## src/rtl/run_ctrl_if.sv

```systemverilog
// Start/abort/PC inputs and status outputs between the run sequencer and its host.
// The host drives the master side; the sequencer uses the slave side.
interface run_ctrl_if #(
  parameter int PC_W  = 8,
  parameter int CNT_W = 16
);
  logic             start;
  logic             abort;
  logic [PC_W-1:0]  pc;
  logic             core_rst;
  logic             busy;
  logic             done;
  logic             timeout;
  logic [CNT_W-1:0] cycles;

  modport master (
    output start, abort, pc,
    input  core_rst, busy, done, timeout, cycles
  );

  modport slave (
    input  start, abort, pc,
    output core_rst, busy, done, timeout, cycles
  );
endinterface

```

## src/rtl/run_ctrl.sv

```systemverilog
// Run sequencer: turns a start edge into a clean core reset pulse, runs the core,
// and stops on the halt PC or a watchdog expiry, freezing the core until the next start.
module run_ctrl #(
  parameter int              PC_W    = 8,
  parameter logic [PC_W-1:0] DONE_PC = 8'hFF,
  parameter int              CNT_W   = 16,
  parameter int              RST_CYC = 2,
  parameter int              TIMEOUT = 50000
) (
  input  logic       clk,
  input  logic       rst,
  run_ctrl_if.slave  bus
);

  localparam int               RC_W    = (RST_CYC > 1) ? $clog2(RST_CYC) : 1;
  localparam logic [RC_W-1:0]  RC_LAST = RC_W'(RST_CYC - 1);
  localparam bit               WD_EN   = (TIMEOUT != 0);
  localparam logic [CNT_W-1:0] WD_LAST = CNT_W'(TIMEOUT - 1);

  typedef enum logic [2:0] {
    S_IDLE,
    S_RESET,
    S_RUN,
    S_DONE,
    S_FAULT
  } state_t;

  state_t           r_state;
  state_t           w_state_nxt;
  logic             r_start_q;
  logic [RC_W-1:0]  r_rst_cnt;
  logic [RC_W-1:0]  w_rst_cnt_nxt;
  logic [CNT_W-1:0] r_cycles;
  logic [CNT_W-1:0] w_cycles_nxt;
  logic             r_core_rst;
  logic             r_busy;
  logic             r_done;
  logic             r_timeout;

  logic             w_start_pe;
  logic             w_at_done;
  logic             w_wd_hit;

  function automatic logic [CNT_W-1:0] sat_inc(input logic [CNT_W-1:0] c);
    return (c == {CNT_W{1'b1}}) ? c : c + 1'b1;
  endfunction

  assign w_start_pe = bus.start & ~r_start_q;
  assign w_at_done  = (bus.pc == DONE_PC);
  assign w_wd_hit   = WD_EN && (r_cycles == WD_LAST);

  always_ff @(posedge clk) begin
    if (rst) begin
      r_state <= S_IDLE;
    end else begin
      r_state <= w_state_nxt;
    end
  end

  // Priority: abort, then halt PC, then watchdog, then start edge.
  always_comb begin
    w_state_nxt   = r_state;
    w_rst_cnt_nxt = '0;
    w_cycles_nxt  = r_cycles;
    if (bus.abort) begin
      w_state_nxt = S_IDLE;
    end else begin
      case (r_state)
        S_IDLE, S_DONE, S_FAULT: begin
          if (w_start_pe) begin
            w_state_nxt  = S_RESET;
            w_cycles_nxt = '0;
          end
        end
        S_RESET: begin
          if (r_rst_cnt == RC_LAST) begin
            w_state_nxt = S_RUN;
          end else begin
            w_rst_cnt_nxt = r_rst_cnt + 1'b1;
          end
        end
        S_RUN: begin
          if (w_at_done) begin
            w_state_nxt = S_DONE;
          end else begin
            w_cycles_nxt = sat_inc(r_cycles);
            if (w_wd_hit) begin
              w_state_nxt = S_FAULT;
            end
          end
        end
        default: begin
          w_state_nxt = S_IDLE;
        end
      endcase
    end
  end

  // Outputs are decoded from the next state so they line up with the state register.
  always_ff @(posedge clk) begin
    if (rst) begin
      r_start_q  <= 1'b0;
      r_rst_cnt  <= '0;
      r_cycles   <= '0;
      r_core_rst <= 1'b1;
      r_busy     <= 1'b0;
      r_done     <= 1'b0;
      r_timeout  <= 1'b0;
    end else begin
      r_start_q  <= bus.start;
      r_rst_cnt  <= w_rst_cnt_nxt;
      r_cycles   <= w_cycles_nxt;
      r_core_rst <= (w_state_nxt != S_RUN);
      r_busy     <= (w_state_nxt == S_RESET) || (w_state_nxt == S_RUN);
      r_done     <= (w_state_nxt == S_DONE);
      r_timeout  <= (w_state_nxt == S_FAULT);
    end
  end

  assign bus.core_rst = r_core_rst;
  assign bus.busy     = r_busy;
  assign bus.done     = r_done;
  assign bus.timeout  = r_timeout;
  assign bus.cycles   = r_cycles;

endmodule

```

## src/flat_wrapper.sv

```systemverilog
// flat-port wrapper written by rule: the top's interface ports become plain ports
module run_ctrl_flat 
#(
  parameter int              PC_W    = 8,
  parameter logic [PC_W-1:0] DONE_PC = 8'hFF,
  parameter int              CNT_W   = 16,
  parameter int              RST_CYC = 2,
  parameter int              TIMEOUT = 50000
)
  (clk, rst, bus_start, bus_abort, bus_pc, bus_core_rst, bus_busy, bus_done, bus_timeout, bus_cycles);
  run_ctrl_if #(.PC_W(PC_W), .CNT_W(CNT_W)) bus_i ();
  input  logic clk;
  input  logic rst;
  input wire logic [$bits(bus_i.start)-1:0] bus_start;
  input wire logic [$bits(bus_i.abort)-1:0] bus_abort;
  input wire logic [$bits(bus_i.pc)-1:0] bus_pc;
  output wire logic [$bits(bus_i.core_rst)-1:0] bus_core_rst;
  output wire logic [$bits(bus_i.busy)-1:0] bus_busy;
  output wire logic [$bits(bus_i.done)-1:0] bus_done;
  output wire logic [$bits(bus_i.timeout)-1:0] bus_timeout;
  output wire logic [$bits(bus_i.cycles)-1:0] bus_cycles;
  assign bus_i.start = bus_start;
  assign bus_i.abort = bus_abort;
  assign bus_i.pc = bus_pc;
  assign bus_core_rst = bus_i.core_rst;
  assign bus_busy = bus_i.busy;
  assign bus_done = bus_i.done;
  assign bus_timeout = bus_i.timeout;
  assign bus_cycles = bus_i.cycles;
  run_ctrl #(.PC_W(PC_W), .DONE_PC(DONE_PC), .CNT_W(CNT_W), .RST_CYC(RST_CYC), .TIMEOUT(TIMEOUT)) u_core (.clk(clk), .rst(rst), .bus(bus_i));
endmodule
```

## config.mk

```make
export PLATFORM = ihp-sg13g2
export DESIGN_NAME = run_ctrl_flat
export DESIGN_NICKNAME = d
export VERILOG_FILES = /design/src/rtl/run_ctrl_if.sv /design/src/rtl/run_ctrl.sv /design/src/flat_wrapper.sv
export SDC_FILE = /design/constraint.sdc
export NUM_CORES = 1
export LEC_CHECK = 0
export BUFFER_PORTS_ARGS = -buffer_cell sg13g2_buf_1
export CORE_MARGIN = 20
export CORE_UTILIZATION = 50
export CTS_CLUSTER_SIZE = 4
export DETAILED_ROUTE_END_ITERATION = 10
export PLACE_DENSITY = 0.71
export SLEW_MARGIN = 20
export SYNTH_ARGS = -nofsm -noshare
export SYNTH_HDL_FRONTEND = slang
export SYNTH_SLANG_ARGS = --single-unit
```

## constraint.sdc

```tcl
create_clock -name clk -period 1.45 [get_ports clk]
set_input_delay 0.2175 -clock clk [delete_from_list [all_inputs] [get_ports clk]]
set_output_delay 0.2175 -clock clk [all_outputs]
set_load 0.01 [all_outputs]
```

## ihp-sg13g2_excerpts/config.mk

```make
# From ihp-sg13g2/config.mk (excerpt)
# The design's config.mk overrides what is set with ?=.
export DONT_USE_CELLS += \
sg13g2_lgcp_1 \
sg13g2_sighold \
sg13g2_slgcp_1 \
sg13g2_dfrbp_2
export CORE_MARGIN ?= 17.5
export PLACE_DENSITY ?= 0.65
export MIN_ROUTING_LAYER    ?= Metal2
export MAX_ROUTING_LAYER    ?= Metal5
```

## ihp-sg13g2_excerpts/tech.lef

```lef
# From ihp-sg13g2/lef/sg13g2_tech.lef (excerpt)
LAYER Metal1
  TYPE ROUTING ;
  DIRECTION HORIZONTAL ;
  PITCH 0.42 ;
  WIDTH 0.16 ;
END Metal1
LAYER Metal2
  TYPE ROUTING ;
  DIRECTION VERTICAL ;
  PITCH 0.48 ;
  WIDTH 0.20 ;
END Metal2
LAYER Metal3
  TYPE ROUTING ;
  DIRECTION HORIZONTAL ;
  PITCH 0.42 ;
  WIDTH 0.20 ;
END Metal3
LAYER Metal4
  TYPE ROUTING ;
  DIRECTION VERTICAL ;
  PITCH 0.48 ;
  WIDTH 0.20 ;
END Metal4
LAYER Metal5
  TYPE ROUTING ;
  DIRECTION HORIZONTAL ;
  PITCH 0.42 ;
  WIDTH 0.20 ;
END Metal5
# From ihp-sg13g2/lef/sg13g2_stdcell.lef (excerpt)
SITE CoreSite
  CLASS CORE ;
  SIZE 0.48 BY 3.78 ;
END CoreSite
```

## ihp-sg13g2_excerpts/setRC.tcl

```tcl
# From ihp-sg13g2/setRC.tcl (excerpt)
# Resistance in kohm and capacitance in pF, per um of wire. Final timing uses extracted values instead.
set_layer_rc -layer Metal2 -resistance 2.53519E-03 -capacitance 1.69121E-04
set_layer_rc -layer Metal3 -resistance 1.54329E-03 -capacitance 1.82832E-04
set_layer_rc -layer Metal4 -resistance 6.31424E-04 -capacitance 1.66454E-04
set_layer_rc -layer Metal5 -resistance 6.84051E-04 -capacitance 8.57431E-05
set_wire_rc -signal -resistance 2.07259E-03 -capacitance 1.73072E-04
set_wire_rc -clock -resistance 2.48603E-03 -capacitance 1.44812E-04
```

## ihp-sg13g2_excerpts/cells.lib

```liberty
/* Excerpt of the cell library that the flow read, with its values unchanged. It holds, for a
   selection of cell families, the type with the most instances after synthesis of run 1. Some cells
   of the worst setup path after synthesis of run 1 are included. Delay tables are given for some
   arcs of that path, cut to the rows and columns near its slews and loads. Other cells, attributes
   and tables are omitted. */
/* ihp-sg13g2/lib/sg13g2_stdcell_typ_1p20V_25C.lib */
library (sg13g2_stdcell_typ_1p20V_25C) {
  delay_model : table_lookup;
  capacitive_load_unit (1,pf);
  leakage_power_unit : "1pW";
  time_unit : "1ns";
  voltage_unit : "1V";
  nom_temperature : 25;
  nom_voltage : 1.2;
  operating_conditions (sg13g2_stdcell_typ_1p20V_25C) {
    process : 1;
    temperature : 25;
    voltage : 1.2;
  }
  lu_table_template (TIMING_DELAY_7x7ds1) {
    variable_1 : input_net_transition;
    variable_2 : total_output_net_capacitance;
  }
  cell (sg13g2_and4_1) {
    area : 14.5152;
    pin (X) {
      direction : "output";
      function : "(A*B*C*D)";
      timing () {
        related_pin : "D";
        timing_sense : positive_unate;
        timing_type : combinational;
        cell_rise (TIMING_DELAY_7x7ds1) {
          index_1 ("0.0966, 0.174");
          index_2 ("0.001, 0.0234");
          values ( \
            "0.167619, 0.250848", \
            "0.188147, 0.272422" \
          );
        }
      }
    }
    pin (A) {
      direction : "input";
      capacitance : 0.00236977;
    }
    pin (B) {
      direction : "input";
      capacitance : 0.00249579;
    }
    pin (C) {
      direction : "input";
      capacitance : 0.00249119;
    }
    pin (D) {
      direction : "input";
      capacitance : 0.00249915;
    }
  }
  cell (sg13g2_buf_8) {
    area : 23.5872;
    pin (X) {
      direction : "output";
      function : "A";
      timing () {
        related_pin : "A";
        timing_sense : positive_unate;
        timing_type : combinational;
        cell_rise (TIMING_DELAY_7x7ds1) {
          index_1 ("0.0186, 0.0966, 0.174");
          index_2 ("0.001, 0.1872, 0.312");
          values ( \
            "0.0558704, 0.128711, 0.172578", \
            "0.0936785, 0.167695, 0.211413", \
            "0.118276, 0.194256, 0.23788" \
          );
        }
      }
    }
    pin (A) {
      direction : "input";
      capacitance : 0.00856578;
    }
  }
  cell (sg13g2_dfrbpq_1) {
    area : 48.9888;
    cell_leakage_power : 510.516;
    pin (Q) {
      direction : "output";
      function : "IQ";
      timing () {
        related_pin : "CLK";
        timing_sense : non_unate;
        timing_type : rising_edge;
        cell_rise (TIMING_DELAY_7x7ds1) {
          index_1 ("0.0186, 0.0966");
          index_2 ("0.001, 0.0234, 0.039");
          values ( \
            "0.156312, 0.221556, 0.264872", \
            "0.193883, 0.259702, 0.303134" \
          );
        }
      }
    }
    pin (CLK) {
      direction : "input";
      capacitance : 0.00276968;
    }
    pin (D) {
      direction : "input";
      capacitance : 0.00141962;
    }
    pin (RESET_B) {
      direction : "input";
      capacitance : 0.00508666;
    }
    ff (IQ,IQN) {
      clear : "RESET_B'";
      clocked_on : "CLK";
      next_state : "D";
    }
  }
  cell (sg13g2_inv_1) {
    area : 5.4432;
    cell_leakage_power : 63.0032;
    pin (Y) {
      direction : "output";
      function : "!(A)";
    }
    pin (A) {
      direction : "input";
      capacitance : 0.00286745;
    }
  }
  cell (sg13g2_nand3_1) {
    area : 9.072;
    pin (Y) {
      direction : "output";
      function : "!(A*B*C)";
      timing () {
        related_pin : "C";
        timing_sense : negative_unate;
        timing_type : combinational;
        cell_fall (TIMING_DELAY_7x7ds1) {
          index_1 ("0.0186, 0.0966");
          index_2 ("0.001, 0.0234");
          values ( \
            "0.0571511, 0.192513", \
            "0.0828929, 0.223763" \
          );
        }
      }
    }
    pin (A) {
      direction : "input";
      capacitance : 0.00287977;
    }
    pin (B) {
      direction : "input";
      capacitance : 0.00300949;
    }
    pin (C) {
      direction : "input";
      capacitance : 0.00297917;
    }
  }
  cell (sg13g2_nor2_1) {
    area : 7.2576;
    cell_leakage_power : 82.9235;
    pin (Y) {
      direction : "output";
      function : "!(A+B)";
    }
    pin (A) {
      direction : "input";
      capacitance : 0.00304068;
    }
    pin (B) {
      direction : "input";
      capacitance : 0.00291906;
    }
  }
  cell (sg13g2_nor4_2) {
    area : 21.7728;
    pin (Y) {
      direction : "output";
      function : "!(A+B+C+D)";
      timing () {
        related_pin : "B";
        timing_sense : negative_unate;
        timing_type : combinational;
        cell_rise (TIMING_DELAY_7x7ds1) {
          index_1 ("0.0966, 0.174");
          index_2 ("0.001, 0.0468");
          values ( \
            "0.131772, 0.407908", \
            "0.148284, 0.429142" \
          );
        }
      }
    }
    pin (A) {
      direction : "input";
      capacitance : 0.00575888;
    }
    pin (B) {
      direction : "input";
      capacitance : 0.00571716;
    }
    pin (C) {
      direction : "input";
      capacitance : 0.00567206;
    }
    pin (D) {
      direction : "input";
      capacitance : 0.00553397;
    }
  }
  cell (sg13g2_o21ai_1) {
    area : 9.072;
    pin (Y) {
      direction : "output";
      function : "!((A1+A2)*B1)";
      timing () {
        related_pin : "A2";
        timing_sense : negative_unate;
        timing_type : combinational;
        cell_rise (TIMING_DELAY_7x7ds1) {
          index_1 ("0.0186, 0.0966, 0.174");
          index_2 ("0.001, 0.0234");
          values ( \
            "0.0584838, 0.216364", \
            "0.0878974, 0.251992", \
            "0.108542, 0.286795" \
          );
        }
      }
    }
    pin (A1) {
      direction : "input";
      capacitance : 0.00337155;
    }
    pin (A2) {
      direction : "input";
      capacitance : 0.0033406;
    }
    pin (B1) {
      direction : "input";
      capacitance : 0.00320963;
    }
  }
}
```

---- After elaboration in Yosys (flattened, before gate mapping) ----
Cells that the tools add are included.
storage, ports and cells
  register bits ........................... 25
  input port bits ......................... 12
  output and inout bits ................... 20
  word-level logic and storage cells ...... 45
operators by class
  add/sub/neg operators ................... 2
  eq/ne operators ......................... 15
  mux-type cells .......................... 10
  bitwise gates (word level) .............. 4
  reductions and logical operators ........ 6
operators by type and width
  kind                                                    number
  2-to-1 mux 16 bit                                       3
  equality test 16 bit (second input constant)            2
  case mux 16 bit (2 select lines)                        1
  adder 16 x 1 -> 16 bit (second input constant)          1
  2-to-1 mux 3 bit                                        5
  equality test 3 x 2 -> 1 bit (second input constant)    4
  case mux 3 bit (3 select lines)                         1
  equality test 8 bit (second input constant)             1
  equality test 3 x 1 -> 1 bit (second input constant)    2
  equality test 3 bit (second input constant)             2
  AND reduction 5 bit                                     1
  inequality test 2 bit (second input constant)           2
  OR reduction 4 bit                                      1
  logical NOT 3 bit                                       1
  inequality test 3 x 2 -> 1 bit (second input constant)  1
  NOT 1 bit                                               3
  OR reduction 3 bit                                      1
  inequality test 2 x 1 -> 1 bit (second input constant)  1
  nonzero test 2 bit                                      1
  adder 1 bit (second input constant)                     1
  bitwise AND 1 bit                                       1
  logical OR 1 bit                                        1

---- Logic depth before layout (Yosys ltp) ----
Gate-level depths: netlist of run 1.
  depth after elaboration ................. 7
  mapped depth ............................ 7
  mapped depth without buffers ............ 5

---- Least setup slack after synthesis of run 1 ----
No wires, ideal clock.
  kind .................................... register to register
  start ................................... register u_core.r_cycles[0] (netlist: u_core.bus.cycles[0])
  end ..................................... register u_core.r_cycles[0] (netlist: u_core.bus.cycles[0])
  library setup time ...................... 0.127 ns
  data arrival time ....................... 1.085 ns
  data required time ...................... 1.323 ns
  path slack .............................. 0.238 ns
  cell stages (with the launch flop) ...... 8
  period minus slack after synthesis ...... 1.212 ns
  path through ............................ dfrbpq_1 > and4_1 > buf_8 > nand3_1 > nor4_2 > o21ai_1 > buf_4 > o21ai_1
on the way
  word-level cells in the longest chain between the ends .. 4
  elaborated cells between the ends (all ways) .. 7
  classes of those cells .................. add/sub: 1; eq/ne: 2; mux: 3; reduce/logical: 1
ends and longest elaborated chain
  item                              line             RTL
  start: declaration                run_ctrl.sv:33   logic [CNT_W-1:0] r_cycles;
  start signal: assignment          run_ctrl.sv:112  r_cycles <= w_cycles_nxt;
  adder 16 x 1 -> 16 bit            run_ctrl.sv:45   return (c == {CNT_W{1'b1}}) ? c : c + 1'b1;
  2-to-1 mux 16 bit                 run_ctrl.sv:45
  2-to-1 mux 16 bit                 run_ctrl.sv:83   if (w_at_done) begin
  case mux 16 bit (2 select lines)  run_ctrl.sv:68   case (r_state)
Parallel ways exist; a longest one is shown, timed or not. The select of a mux whose other input is x is not followed.
A chain may end at the register's enable or synchronous reset.

---- Worst setup path in the final report of run 1 ----
  start ................................... register u_core.r_cycles[9] (netlist: u_core.bus.cycles[9])
  end ..................................... register u_core.r_cycles[4] (netlist: u_core.bus.cycles[4])
on the way
  word-level cells in the longest chain between the ends .. 3
ends and longest elaborated chain
  item                                    line
  equality test 16 bit                    run_ctrl.sv:45
  inequality test 2 bit (no source line)  --
  AND reduction 5 bit (no source line)    --
Every way passes these cells.

---- Cells and area after synthesis of run 1, for the excerpt's cell types ----
instances and area
  library cell      number  total area (µm²)
  dfrbpq_1          24      1175.7
  nor2_1            24      174.2
  inv_1             19      103.4
  o21ai_1           14      127.0
  nand3_1           4       36.3
  and4_1            2       29.0
  buf_8             1       23.6
  nor4_2            1       21.8
  other types (20)  91      908.5
  all cells         180     2599.5

---- Slew, load and delay along the worst setup path after synthesis of run 1 ----
No wires, ideal clock.
start of the path
  kind .................................... register to register
  launch clock arrival .................... 0.0000 ns
arcs
  library cell  arc     edge in and out  slew at the input (ns)  fanout  load capacitance (pF)  arc delay (ns)
  dfrbpq_1      CLK->Q  rise->rise       0.0000                  7       0.0278                 0.2246
  and4_1        D->X    rise->rise       0.1207                  1       0.0087                 0.2028
  buf_8         A->X    rise->rise       0.0617                  7       0.0211                 0.0847
  nand3_1       C->Y    rise->fall       0.0260                  3       0.0111                 0.1210
  nor4_2        B->Y    fall->rise       0.1303                  2       0.0065                 0.1725
  o21ai_1       A2->Y   rise->fall       0.1306                  2       0.0067                 0.0970
  buf_4         A->X    fall->fall       0.0796                  10      0.0315                 0.1131
  o21ai_1       A2->Y   fall->rise       0.0403                  1       0.0014                 0.0696
end of the path
  data arrival time ....................... 1.0852 ns
  data required time ...................... 1.3231 ns
  path slack .............................. 0.2379 ns

==> run metrics, run 1 <==
wire length on Metal3 approximately 2.3 mm; final clock skew about 0.0075 ns; routed wire length 5.10 mm; maximum capacitance violations 0; number of max-fanout violations in the final report 0; Slew Limit Headroom around 85%; proportion of power drawn by flip-flops and latches approximately three quarters; die span in x between 100 and 150 um; Post-Synthesis Cell Area approximately 2600 sq um; critical-path cell list and2_1 -> nand4_1 -> nor4_2 -> o21ai_1 -> buf_1 -> o21ai_1; post-detailed-route DRC marker count 0; Vias/cell between 5 and 6; total of flip-flops plus latches after synthesis 24; Post-Layout Cell Count ~250; Slowest Stage Delay on Critical Path about 0.24 ns; clock network power share between 20 and 25%; kind of critical path flip-flop to flip-flop; Leakage Power 118 nW; drt pass-1 iters 4; most used cells in the layout excluding fill and tap cells sg13g2_buf_1, sg13g2_nor2_1, sg13g2_dfrbpq_1, sg13g2_tiehi, sg13g2_inv_1; pin count of the biggest net entering global routing 9; result of the run completed; height of the chip 112 um; Fmax achieved 752 MHz; num ports 32; data arrival time of the critical path 1.40 ns; final slew viol count 0; switching part of the total ~15%; area growth from synthesis to layout 19.0%; clock buffers created by TritonCTS 5; layout cell share with drive strength beyond 1 3.25%; clock latency on the worst-skew pair roughly 0.20 ns; cell area power density between 300 and 400 nW/um^2; Die Area around 13000 sq um; cell type of the slowest stage on the worst timing path sg13g2_dfrbpq_1; number of nets still failing antenna checks after routing 0; period utilisation layout 91.7%; vias after detailed routing between 1000 and 1500; shortest clock period the worst path allows after layout roughly 1.3 ns; Syn Area/Cell about 14 sq um; CP Data Required Time approximately 1.5 ns; root buffer selected by CTS sg13g2_buf_4; total of buffers placed on input and output ports 31; largest fanout of any net on the critical path 6; deepest clock path buffer count 2; Total Negative Setup Slacks 0 ns; wire length per cell about 21 um; cell seen most often among critical-path stages sg13g2_o21ai_1; number of cells produced by synthesis between 150 and 200; final number of hold-violating endpoints 0; internal power 1.04 mW; number of clock sinks 24; combinational share of power 3.7%; type of the tightest min-delay check primary input to flip-flop; post-layout net count 260; actual transition at the worst max-transition pin roughly 0.38 ns; iteration-0 DRC count of the detailed router 85; kind of end point of the critical path flip-flop; initial standard-cell utilization of the core between 50% and 60%; number of buffers and inverters on the critical path 1; total instance count after detailed placement roughly 240; routability congestion estimate 0.535; wire length of the first global-routing pass 8.22 mm; wire length on Metal2 2.71 mm; Tap Count 0; final setup vio count 0; Metal4 routed wirelength roughly 87 um; warning count from the yosys run 1; clk slew on worst S/H paths about 0.050 ns; number of H-tree levels 2; antenna violations before repair 0; fraction of the yosys area taken by sequential cells between 40% and 50%; setup repair after global routing missed its margin false; worst ir drop on vdd between 0.006 and 0.007 V; overflow left after global routing 0; TritonCTS clock tree done; distinct cell type count of the synthesized netlist 28; ant diodes 0; most frequent standard cell in the layout excluding fill and tap cells sg13g2_buf_1; top cell family by delay on the critical path simple AND/OR/NAND/NOR gates; P_sw between 0.15 and 0.2 mW; Total GRT Usage 5.90%; Startpoint Class flip-flop; post-cts hold buffer count 0; via count of the first global-routing pass between 1000 and 1500; total core area just under 5000 sq um; count of standard-cell rows 18; post-detail-place hpwl between 4 and 5 mm
-- final cells by class --
type | instances | area, sq um
sequential | 24 | 1180
inverter | 19 | 103
clock buffer | 5 | 72.6
multi-input combinational | 130 | 1250
fill | 278 | 1770
tie | 24 | 174
timing repair buffer | 44 | 319
-- through the flow --
stage	utilization (%)	power (mW)	setup slack [ns]	area, sq um	hold WS (ns)
detailed placement	61.7	0.950	0.0945	3000	0.274
CTS	63.2	1.22	0.0693	3080	0.169
global route	63.6	1.26	0.00101	3090	0.166
global placement	61.7	0.949	0.140	3000	0.264
finish	63.6	1.21	0.121	3090	0.178
floorplan	-	0.936	0.238	2770	0.254
-- metal layers --
layer | GRT usage [%] | vias to the layer above | share of wire, %
Metal1 | - | 772 | -
Metal2 | 14.8 | 615 | 53
Metal3 | 9.50 | 31 | 45
Metal4 | 0 | 0 | 1.7
Metal5 | 0 | - | 0
-- registers in the layout (all words and copies together) (netlist names) --
| register | count |
|---|---|
| u_core.r_rst_cnt | 1 |
| u_core.r_start_q | 1 |
| u_core.bus.busy | 1 |
| u_core.r_state | 2 |
| u_core.bus.timeout | 1 |
| u_core.bus.done | 1 |
| u_core.bus.core_rst | 1 |
| u_core.bus.cycles | 16 |
-- repair_timing --
action                                  CTS  global route
gates resized for setup                   0             1
setup buffers                             0             2
endpoints found under the hold margin     0             0
endpoints found under the setup margin    0             8
-- final timing paths --
kind                                            from                    to  slack (ns)  cells past startpoint
worst min register to register      u_core.r_rst_cnt      u_core.r_rst_cnt        0.29                      1
worst min-delay path                       bus_start      u_core.r_start_q        0.18                      2
worst max-delay path            u_core.bus.cycles[9]  u_core.bus.cycles[4]        0.12                      6
worst max register to register  u_core.bus.cycles[9]  u_core.bus.cycles[4]        0.12                      6
-- kinds of logic after synthesis --
| logic type | share of synthesized area (%) |
|---|---|
| compound gates | 16.5 |
| simple gates | 31.4 |
| other cells | 0.279 |
| buf+inv | 6.63 |
| flops | 45.2 |
-- synthesized netlist by cell type --
cell	number	area share [%]
sg13g2_nand2b_1	3	1.0
sg13g2_nand2_1	12	3.4
sg13g2_buf_4	1	0.56
sg13g2_and4_1	2	1.1
sg13g2_or3_1	3	1.5
sg13g2_or4_1	1	0.56
sg13g2_nor2b_2	1	0.49
sg13g2_a221oi_1	5	2.8
sg13g2_or2_1	3	1.0
sg13g2_nor4_1	5	2.1
sg13g2_a21oi_1	7	2.4
sg13g2_buf_8	1	0.91
sg13g2_a22oi_1	14	5.8
sg13g2_nor2_1	24	6.7
sg13g2_nand4_1	8	3.4
sg13g2_nand3_1	4	1.4
sg13g2_inv_1	19	4.0
sg13g2_dfrbpq_1	24	45
sg13g2_tiehi	1	0.28
sg13g2_nor4_2	1	0.84
sg13g2_nor2b_1	3	1.0
sg13g2_and2_1	5	1.7
sg13g2_nor3_1	12	4.2
sg13g2_a21o_1	1	0.49
sg13g2_o21ai_1	14	4.9
sg13g2_buf_1	3	0.84
sg13g2_nand3b_1	2	0.98
sg13g2_buf_2	1	0.35
-- worst register-to-register path, stage by stage, from the launching register on --
cell	delay, ns
sg13g2_dfrbpq_1	0.24
sg13g2_and2_1	0.14
sg13g2_nand4_1	0.21
sg13g2_nor4_2	0.19
sg13g2_o21ai_1	0.17
sg13g2_buf_1	0.16
sg13g2_o21ai_1	0.10
-- power groups by stage --
stage / Combinational [mW] / Clock (mW) / Sequential, mW
after floorplan: 0.0297 / 0 / 0.906
after global placement: 0.0422 / 0 / 0.907
after detailed placement: 0.0433 / 0 / 0.907
after CTS: 0.0434 / 0.284 / 0.895
after global routing: 0.0519 / 0.310 / 0.894
final: 0.0453 / 0.272 / 0.895
Power figures use the tool's default switching activity.
==> run 2, diff against run 1 <==
--- a/config.mk
+++ b/config.mk
@@ -8,8 +8,9 @@
 export BUFFER_PORTS_ARGS = -buffer_cell sg13g2_buf_1
 export CORE_MARGIN = 20
-export CORE_UTILIZATION = 50
+export CORE_UTILIZATION = 55
+export CTS_CLUSTER_DIAMETER = 60
 export CTS_CLUSTER_SIZE = 4
 export DETAILED_ROUTE_END_ITERATION = 10
-export PLACE_DENSITY = 0.71
+export PLACE_DENSITY = 0.77
 export SLEW_MARGIN = 20
 export SYNTH_ARGS = -nofsm -noshare
==> constraint.sdc (replaced) <==
create_clock -name clk -period 1.45 [get_ports clk]
set_input_delay 0.29 -clock clk [delete_from_list [all_inputs] [get_ports clk]]
set_output_delay 0.29 -clock clk [all_outputs]
set_load 0.01 [all_outputs]
==> run 2 against run 1 <==
Net effect: setup slack lost 0.0057 ns; critical path depth unchanged; largest power group unchanged; wire length decreased by 0.37%; non-clock buffer count is 2 higher; power decreased by 6.4%; largest cell class unchanged; register-to-register slack is essentially flat.
==> run metrics, run 2 (same netlist as run 1, synthesis figures left out) <==
result of the run completed; Metal4 routed wirelength 236 um (+170%); r2r endpoint u_core.bus.cycles[3]; clk slew on worst S/H paths 0.06 ns (about the same); Startpoint Class flip-flop; final non-filler cell area 3090 sq um (-0.23%); worst flop-to-flop path startpoint u_core.bus.cycles[0]; ant diodes 0 (unchanged); total of buffers placed on input and output ports 31 (unchanged); vias after detailed routing 1461 (+3.0%); number of nets still failing antenna checks after routing 0 (unchanged); number of clock sinks 24 (unchanged); total instance count after detailed placement 239 (unchanged); clock buffers created by TritonCTS 5 (unchanged); setup repair after global routing missed its margin false; pin count of the biggest net entering global routing 9 (unchanged); destination of the worst hold path u_core.r_start_q; Tap Count 0 (unchanged); number of max-fanout violations in the final report 0 (unchanged); largest fanout of any net on the critical path 8 (+2); max reg flops 16 (unchanged); most frequent standard cell in the layout excluding fill and tap cells sg13g2_buf_1; Die Area 11800 sq um (-5.9%); area growth from synthesis to layout 18.7%; Total GRT Usage 6.13% (+0.23 points); num ports 32 (unchanged); final setup vio count 0 (unchanged); maximum capacitance violations 0 (unchanged); overflow left after global routing 0 (unchanged); count of standard-cell rows 17 (-1); TritonCTS clock tree done; final clock skew 0.00314 ns (-0.00438 ns); post-cts hold buffer count 0 (unchanged); cell area power density 368 nW/um^2 (-6.2%); clock latency on the worst-skew pair 0.19 ns (about the same); worst r2r path cells 6 (unchanged); worst ir drop on vdd 0.00311 V (-52%); PnR worst setup slack 0.115 ns (-0.00568 ns); initial standard-cell utilization of the core 59.4% (+5.9 points); Total Negative Setup Slacks 0 ns (unchanged); routability congestion estimate 0.555 (+3.8%); iteration-0 DRC count of the detailed router 96 (+13%); post-layout net count 262 (+0.77%); wire length on Metal2 2.67 mm (-1.5%); final slew viol count 0 (unchanged); Post-Layout Cell Count 248 (+0.81%); actual transition at the worst max-transition pin 0.337 ns (-0.0390 ns); number of H-tree levels 2 (unchanged); data arrival time of the critical path 1.40 ns (about the same); shortest clock period the worst path allows after layout 1.33 ns (+0.00568 ns); Leakage Power 90.9 nW (-23%); final number of hold-violating endpoints 0 (unchanged); Worst setup startpoint u_core.bus.cycles[0]; reg2reg setup slack 0.12 ns (about the same); post-detailed-route DRC marker count 0 (unchanged); post-detail-place hpwl 4.11 mm (+0.67%); wire length on Metal3 2.17 mm (-5.5%); final core utilization 70.5% (+6.9 points); CP Data Required Time 1.52 ns (about the same); kind of end point of the critical path flip-flop; Post-Place Cell Area 3000 sq um (about the same); period utilisation layout 92.1% (+0.39 points); worst hold stages 2 (unchanged); antenna violations before repair 0 (unchanged); die span in x 109 um (-3.0%); Fmax achieved 749 MHz (-0.43%); wire length per cell 20.5 um (-1.2%); worst hold path startpoint bus_start; Setup Slack @ Placement 0.0364 ns (-0.0582 ns); root buffer selected by CTS sg13g2_buf_2; Slew Limit Headroom 86.5% (+1.6 points); type of the tightest min-delay check primary input to flip-flop; Vias/cell 5.89 (+2.2%); height of the chip 109 um (-3.0%); total core area 4380 sq um (-10%); drt pass-1 iters 4 (unchanged); layout cell share with drive strength beyond 1 3.63% (+0.38 points); kind of critical path flip-flop to flip-flop; via count of the first global-routing pass 1385 (unchanged); routed wire length 5.08 mm (-0.37%); most used cells in the layout excluding fill and tap cells sg13g2_buf_1, sg13g2_nor2_1, sg13g2_dfrbpq_1, sg13g2_tiehi, sg13g2_inv_1; wire length of the first global-routing pass 8.34 mm (+1.6%); deepest clock path buffer count 2 (unchanged)
## run 2: cell types whose count changed in the layout (fill, tap and decap cells not counted), sizes merged
cell  change
buf       +2
## run 2: area by class of cell
type | count | area (sq um)
clock buffer | 5 | 45.4
fill | 217 | 1290
inverter | 19 | 103
multi-input combinational | 130 | 1240
sequential | 24 | 1180
tie | 24 | 174
timing repair buffer | 46 | 343
## run 2: power breakdown
part | internal (mW) | switching [mW] | total (mW)
Sequential | 0.888 | 0.00196 | 0.890
Clock | 0.0691 | 0.129 | 0.199
Combinational | 0.0152 | 0.0309 | 0.0461
## run 2: repair_timing
item,in CTS,in global routing
gates resized for setup,0,0
setup buffers,0,4
setup endpoints to repair,0,9
## run 2: worst max path at each step
stage,endpoint,cells after the start
global route,u_core.bus.core_rst,5
detailed placement,u_core.bus.cycles[3],7
floorplan,u_core.bus.cycles[0],7
global placement,u_core.bus.cycles[6],7
CTS,u_core.bus.cycles[3],6
finish,u_core.bus.cycles[3],6
## run 2: metrics by stage
step           power (mW)  hold WS [ns]
3_5_place_dp        0.951         0.283
3_3_place_gp        0.949         0.265
6_report             1.13         0.253
2_1_floorplan       0.936         0.254
4_1_cts              1.14         0.250
5_1_grt              1.17         0.242
## run 2: routing by layer
metal   part of all wire (%)  vias up  global-route usage, %
Metal4                   4.6        0                  0.161
Metal2                    53      629                   16.2
Metal1                     -      777                      -
Metal5                     0        -                      0
Metal3                    43       55                   9.14
## run 2: critical path, cell delays in order, from the launching register on
cell	delay, ns
sg13g2_dfrbpq_1	0.26
sg13g2_and4_1	0.20
sg13g2_nand3_1	0.15
sg13g2_nor4_2	0.20
sg13g2_o21ai_1	0.14
sg13g2_buf_2	0.15
sg13g2_o21ai_1	0.10
==> run 3, diff against run 2 <==
--- a/config.mk
+++ b/config.mk
@@ -9,4 +9,5 @@
 export CORE_MARGIN = 20
 export CORE_UTILIZATION = 55
+export CTS_BUF_LIST = sg13g2_buf_2 sg13g2_buf_4 sg13g2_buf_8
 export CTS_CLUSTER_DIAMETER = 60
 export CTS_CLUSTER_SIZE = 4
==> constraint.sdc (replaced) <==
create_clock -name clk -period 1.45 [get_ports clk]
set_input_delay 0.0725 -clock clk [delete_from_list [all_inputs] [get_ports clk]]
set_output_delay 0.0725 -clock clk [all_outputs]
set_load 0.01 [all_outputs]
==> run 3 against run 2 <==
Net effect: first-iteration DRC count is 30% lower; setup slack worse by 0.021 ns; combinational power is 2% lower; wire length is 0.65% lower; flip-flop and latch count stayed put; final cell count is 1.2% lower; sequential power hardly changed.
==> run metrics, run 3 (same netlist as run 1, synthesis figures left out) <==
antenna violations before repair 0 (unchanged); via count of the first global-routing pass 1388 (+0.22%); Slowest Stage Delay on Critical Path 0.26 ns (about the same); Total GRT Usage 5.91% (-0.22 points); type of the tightest min-delay check primary input to flip-flop; kind of critical path flip-flop to flip-flop; combinational share of power 4.0% (about the same); r2r endpoint u_core.bus.cycles[3]; most used cells in the layout excluding fill and tap cells sg13g2_buf_1, sg13g2_nor2_1, sg13g2_dfrbpq_1, sg13g2_tiehi, sg13g2_inv_1; critical-path cell list and4_1 -> nand3_1 -> nor4_2 -> o21ai_1 -> buf_1 -> o21ai_1; reg2reg setup slack 0.09 ns (-0.02 ns); post-detailed-route DRC marker count 0 (unchanged); clock buffers created by TritonCTS 5 (unchanged); wire length of the first global-routing pass 8.05 mm (-3.5%); kind of end point of the critical path flip-flop; height of the chip 109 um (unchanged); final setup vio count 0 (unchanged); num ports 32 (unchanged); CP Data Required Time 1.52 ns (about the same); worst ir drop on vdd 0.00232 V (-25%); most frequent standard cell in the layout excluding fill and tap cells sg13g2_buf_1; Metal4 routed wirelength 182 um (-23%); post-detail-place hpwl 3.95 mm (-4.0%); count of standard-cell rows 17 (unchanged); Tap Count 0 (unchanged); number of clock sinks 24 (unchanged); die span in x 109 um (unchanged); max reg flops 16 (unchanged); result of the run completed; deepest clock path buffer count 2 (unchanged); maximum capacitance violations 0 (unchanged); Worst setup startpoint u_core.bus.cycles[0]; P_sw 0.165 mW (+1.4%); post-layout net count 259 (-1.1%); wire length on Metal2 2.62 mm (-1.9%); clk slew on worst S/H paths 0.07 ns (about the same); worst flop-to-flop path startpoint u_core.bus.cycles[0]; worst r2r path cells 6 (unchanged); number of nets still failing antenna checks after routing 0 (unchanged); Total Negative Setup Slacks 0 ns (unchanged); clock latency on the worst-skew pair 0.20 ns (about the same); data arrival time of the critical path 1.42 ns (+0.02 ns); proportion of power drawn by flip-flops and latches 78.3% (about the same); setup repair after global routing missed its margin false; capture point of the critical path u_core.bus.cycles[3]; wire length per cell 20.6 um (+0.57%); cell area power density 371 nW/um^2 (+1.0%); number of buffers and inverters on the critical path 1 (unchanged); internal power 0.971 mW (-0.11%); post-cts hold buffer count 0 (unchanged); pin count of the biggest net entering global routing 9 (unchanged); cell seen most often among critical-path stages sg13g2_o21ai_1; top cell family by delay on the critical path simple AND/OR/NAND/NOR gates; clock network power share 17.7% (+0.2 points); Slew Limit Headroom 86.9% (+0.39 points); layout cell share with drive strength beyond 1 3.27% (-0.36 points); largest fanout of any net on the critical path 7 (-1); initial standard-cell utilization of the core 59.4% (unchanged); routability congestion estimate 0.576 (+3.8%); TritonCTS clock tree done; wire length on Metal3 2.25 mm (+3.3%); switching part of the total 14.5% (+0.18 points); overflow left after global routing 0 (unchanged); iteration-0 DRC count of the detailed router 67 (-30%); ant diodes 0 (unchanged); critical path depth in cells 6 (unchanged); Die Area 11800 sq um (unchanged); shortest clock period the worst path allows after layout 1.36 ns (+0.0209 ns); Fmax achieved 738 MHz (-1.5%); number of max-fanout violations in the final report 0 (unchanged); final number of hold-violating endpoints 0 (unchanged); Leakage Power 91.6 nW (+0.74%); final slew viol count 0 (unchanged); period utilisation layout 93.5% (+1.4 points); total core area 4380 sq um (unchanged); final core utilization 69.8% (-0.62 points); area growth from synthesis to layout 17.7%; actual transition at the worst max-transition pin 0.328 ns (-0.00969 ns); vias after detailed routing 1463 (+0.14%); final clock skew 0.00234 ns (-0.000796 ns); cell type of the slowest stage on the worst timing path sg13g2_dfrbpq_1; Vias/cell 5.97 (+1.4%); total of buffers placed on input and output ports 31 (unchanged); total power 1.14 mW (+0.11%); number of H-tree levels 2 (unchanged); routed wire length 5.05 mm (-0.65%); Startpoint Class flip-flop; drt pass-1 iters 4 (unchanged); root buffer selected by CTS sg13g2_buf_2
run 3: worst min-delay path by stage:
| stage | from | to | slack, ns | depth (start not counted) |
|---|---|---|---|---|
| final | bus_start | u_core.r_start_q | 0.03 | 2 |
| after global routing | bus_start | u_core.r_start_q | 0.02 | 2 |
| after CTS | bus_start | u_core.r_start_q | 0.02 | 2 |
| after detailed placement | bus_start | u_core.r_start_q | 0.24 | 2 |
| after global placement | bus_start | u_core.r_start_q | 0.23 | 2 |
| after floorplan | rst | u_core.r_start_q | 0.13 | 1 |
run 3: metrics by stage:
stage          area (sq um)  setup WS [ns]  hold slack (ns)  instances
6_report               3060         0.0943           0.0291        245
4_1_cts                3040          0.105           0.0225        243
5_1_grt                3060        0.00657           0.0229        245
3_5_place_dp           3000          0.151            0.239        238
2_1_floorplan          2770          0.238            0.125        203
3_3_place_gp           3000          0.206            0.235        238
run 3: power groups by stage:
stage / logic [mW] / clock network [mW] / registers, mW
after global routing: 0.0519 / 0.231 / 0.887
after floorplan: 0.0297 / 0 / 0.906
after detailed placement: 0.0433 / 0 / 0.907
after global placement: 0.0419 / 0 / 0.907
after CTS: 0.0436 / 0.209 / 0.888
final: 0.0454 / 0.201 / 0.889
run 3: cell type report:
cell class | instances | area [sq um]
clock buffer | 5 | 45.4
fill | 225 | 1320
inverter | 19 | 103
multi-input combinational | 130 | 1250
sequential | 24 | 1180
tie | 24 | 174
timing repair buffer | 43 | 312
run 3: timing repair:
action / 4_1_cts / 5_1_grt
setup endpoints to repair: 0 / 4
setup buffers: 0 / 2
endpoints found under the hold margin: 0 / 0
gates resized for setup: 0 / 1
run 3: metal layers:
metal	GRT usage [%]	share of wire (%)
Metal5	0	0
Metal4	0	3.6
Metal2	15.0	52
Metal3	9.32	44
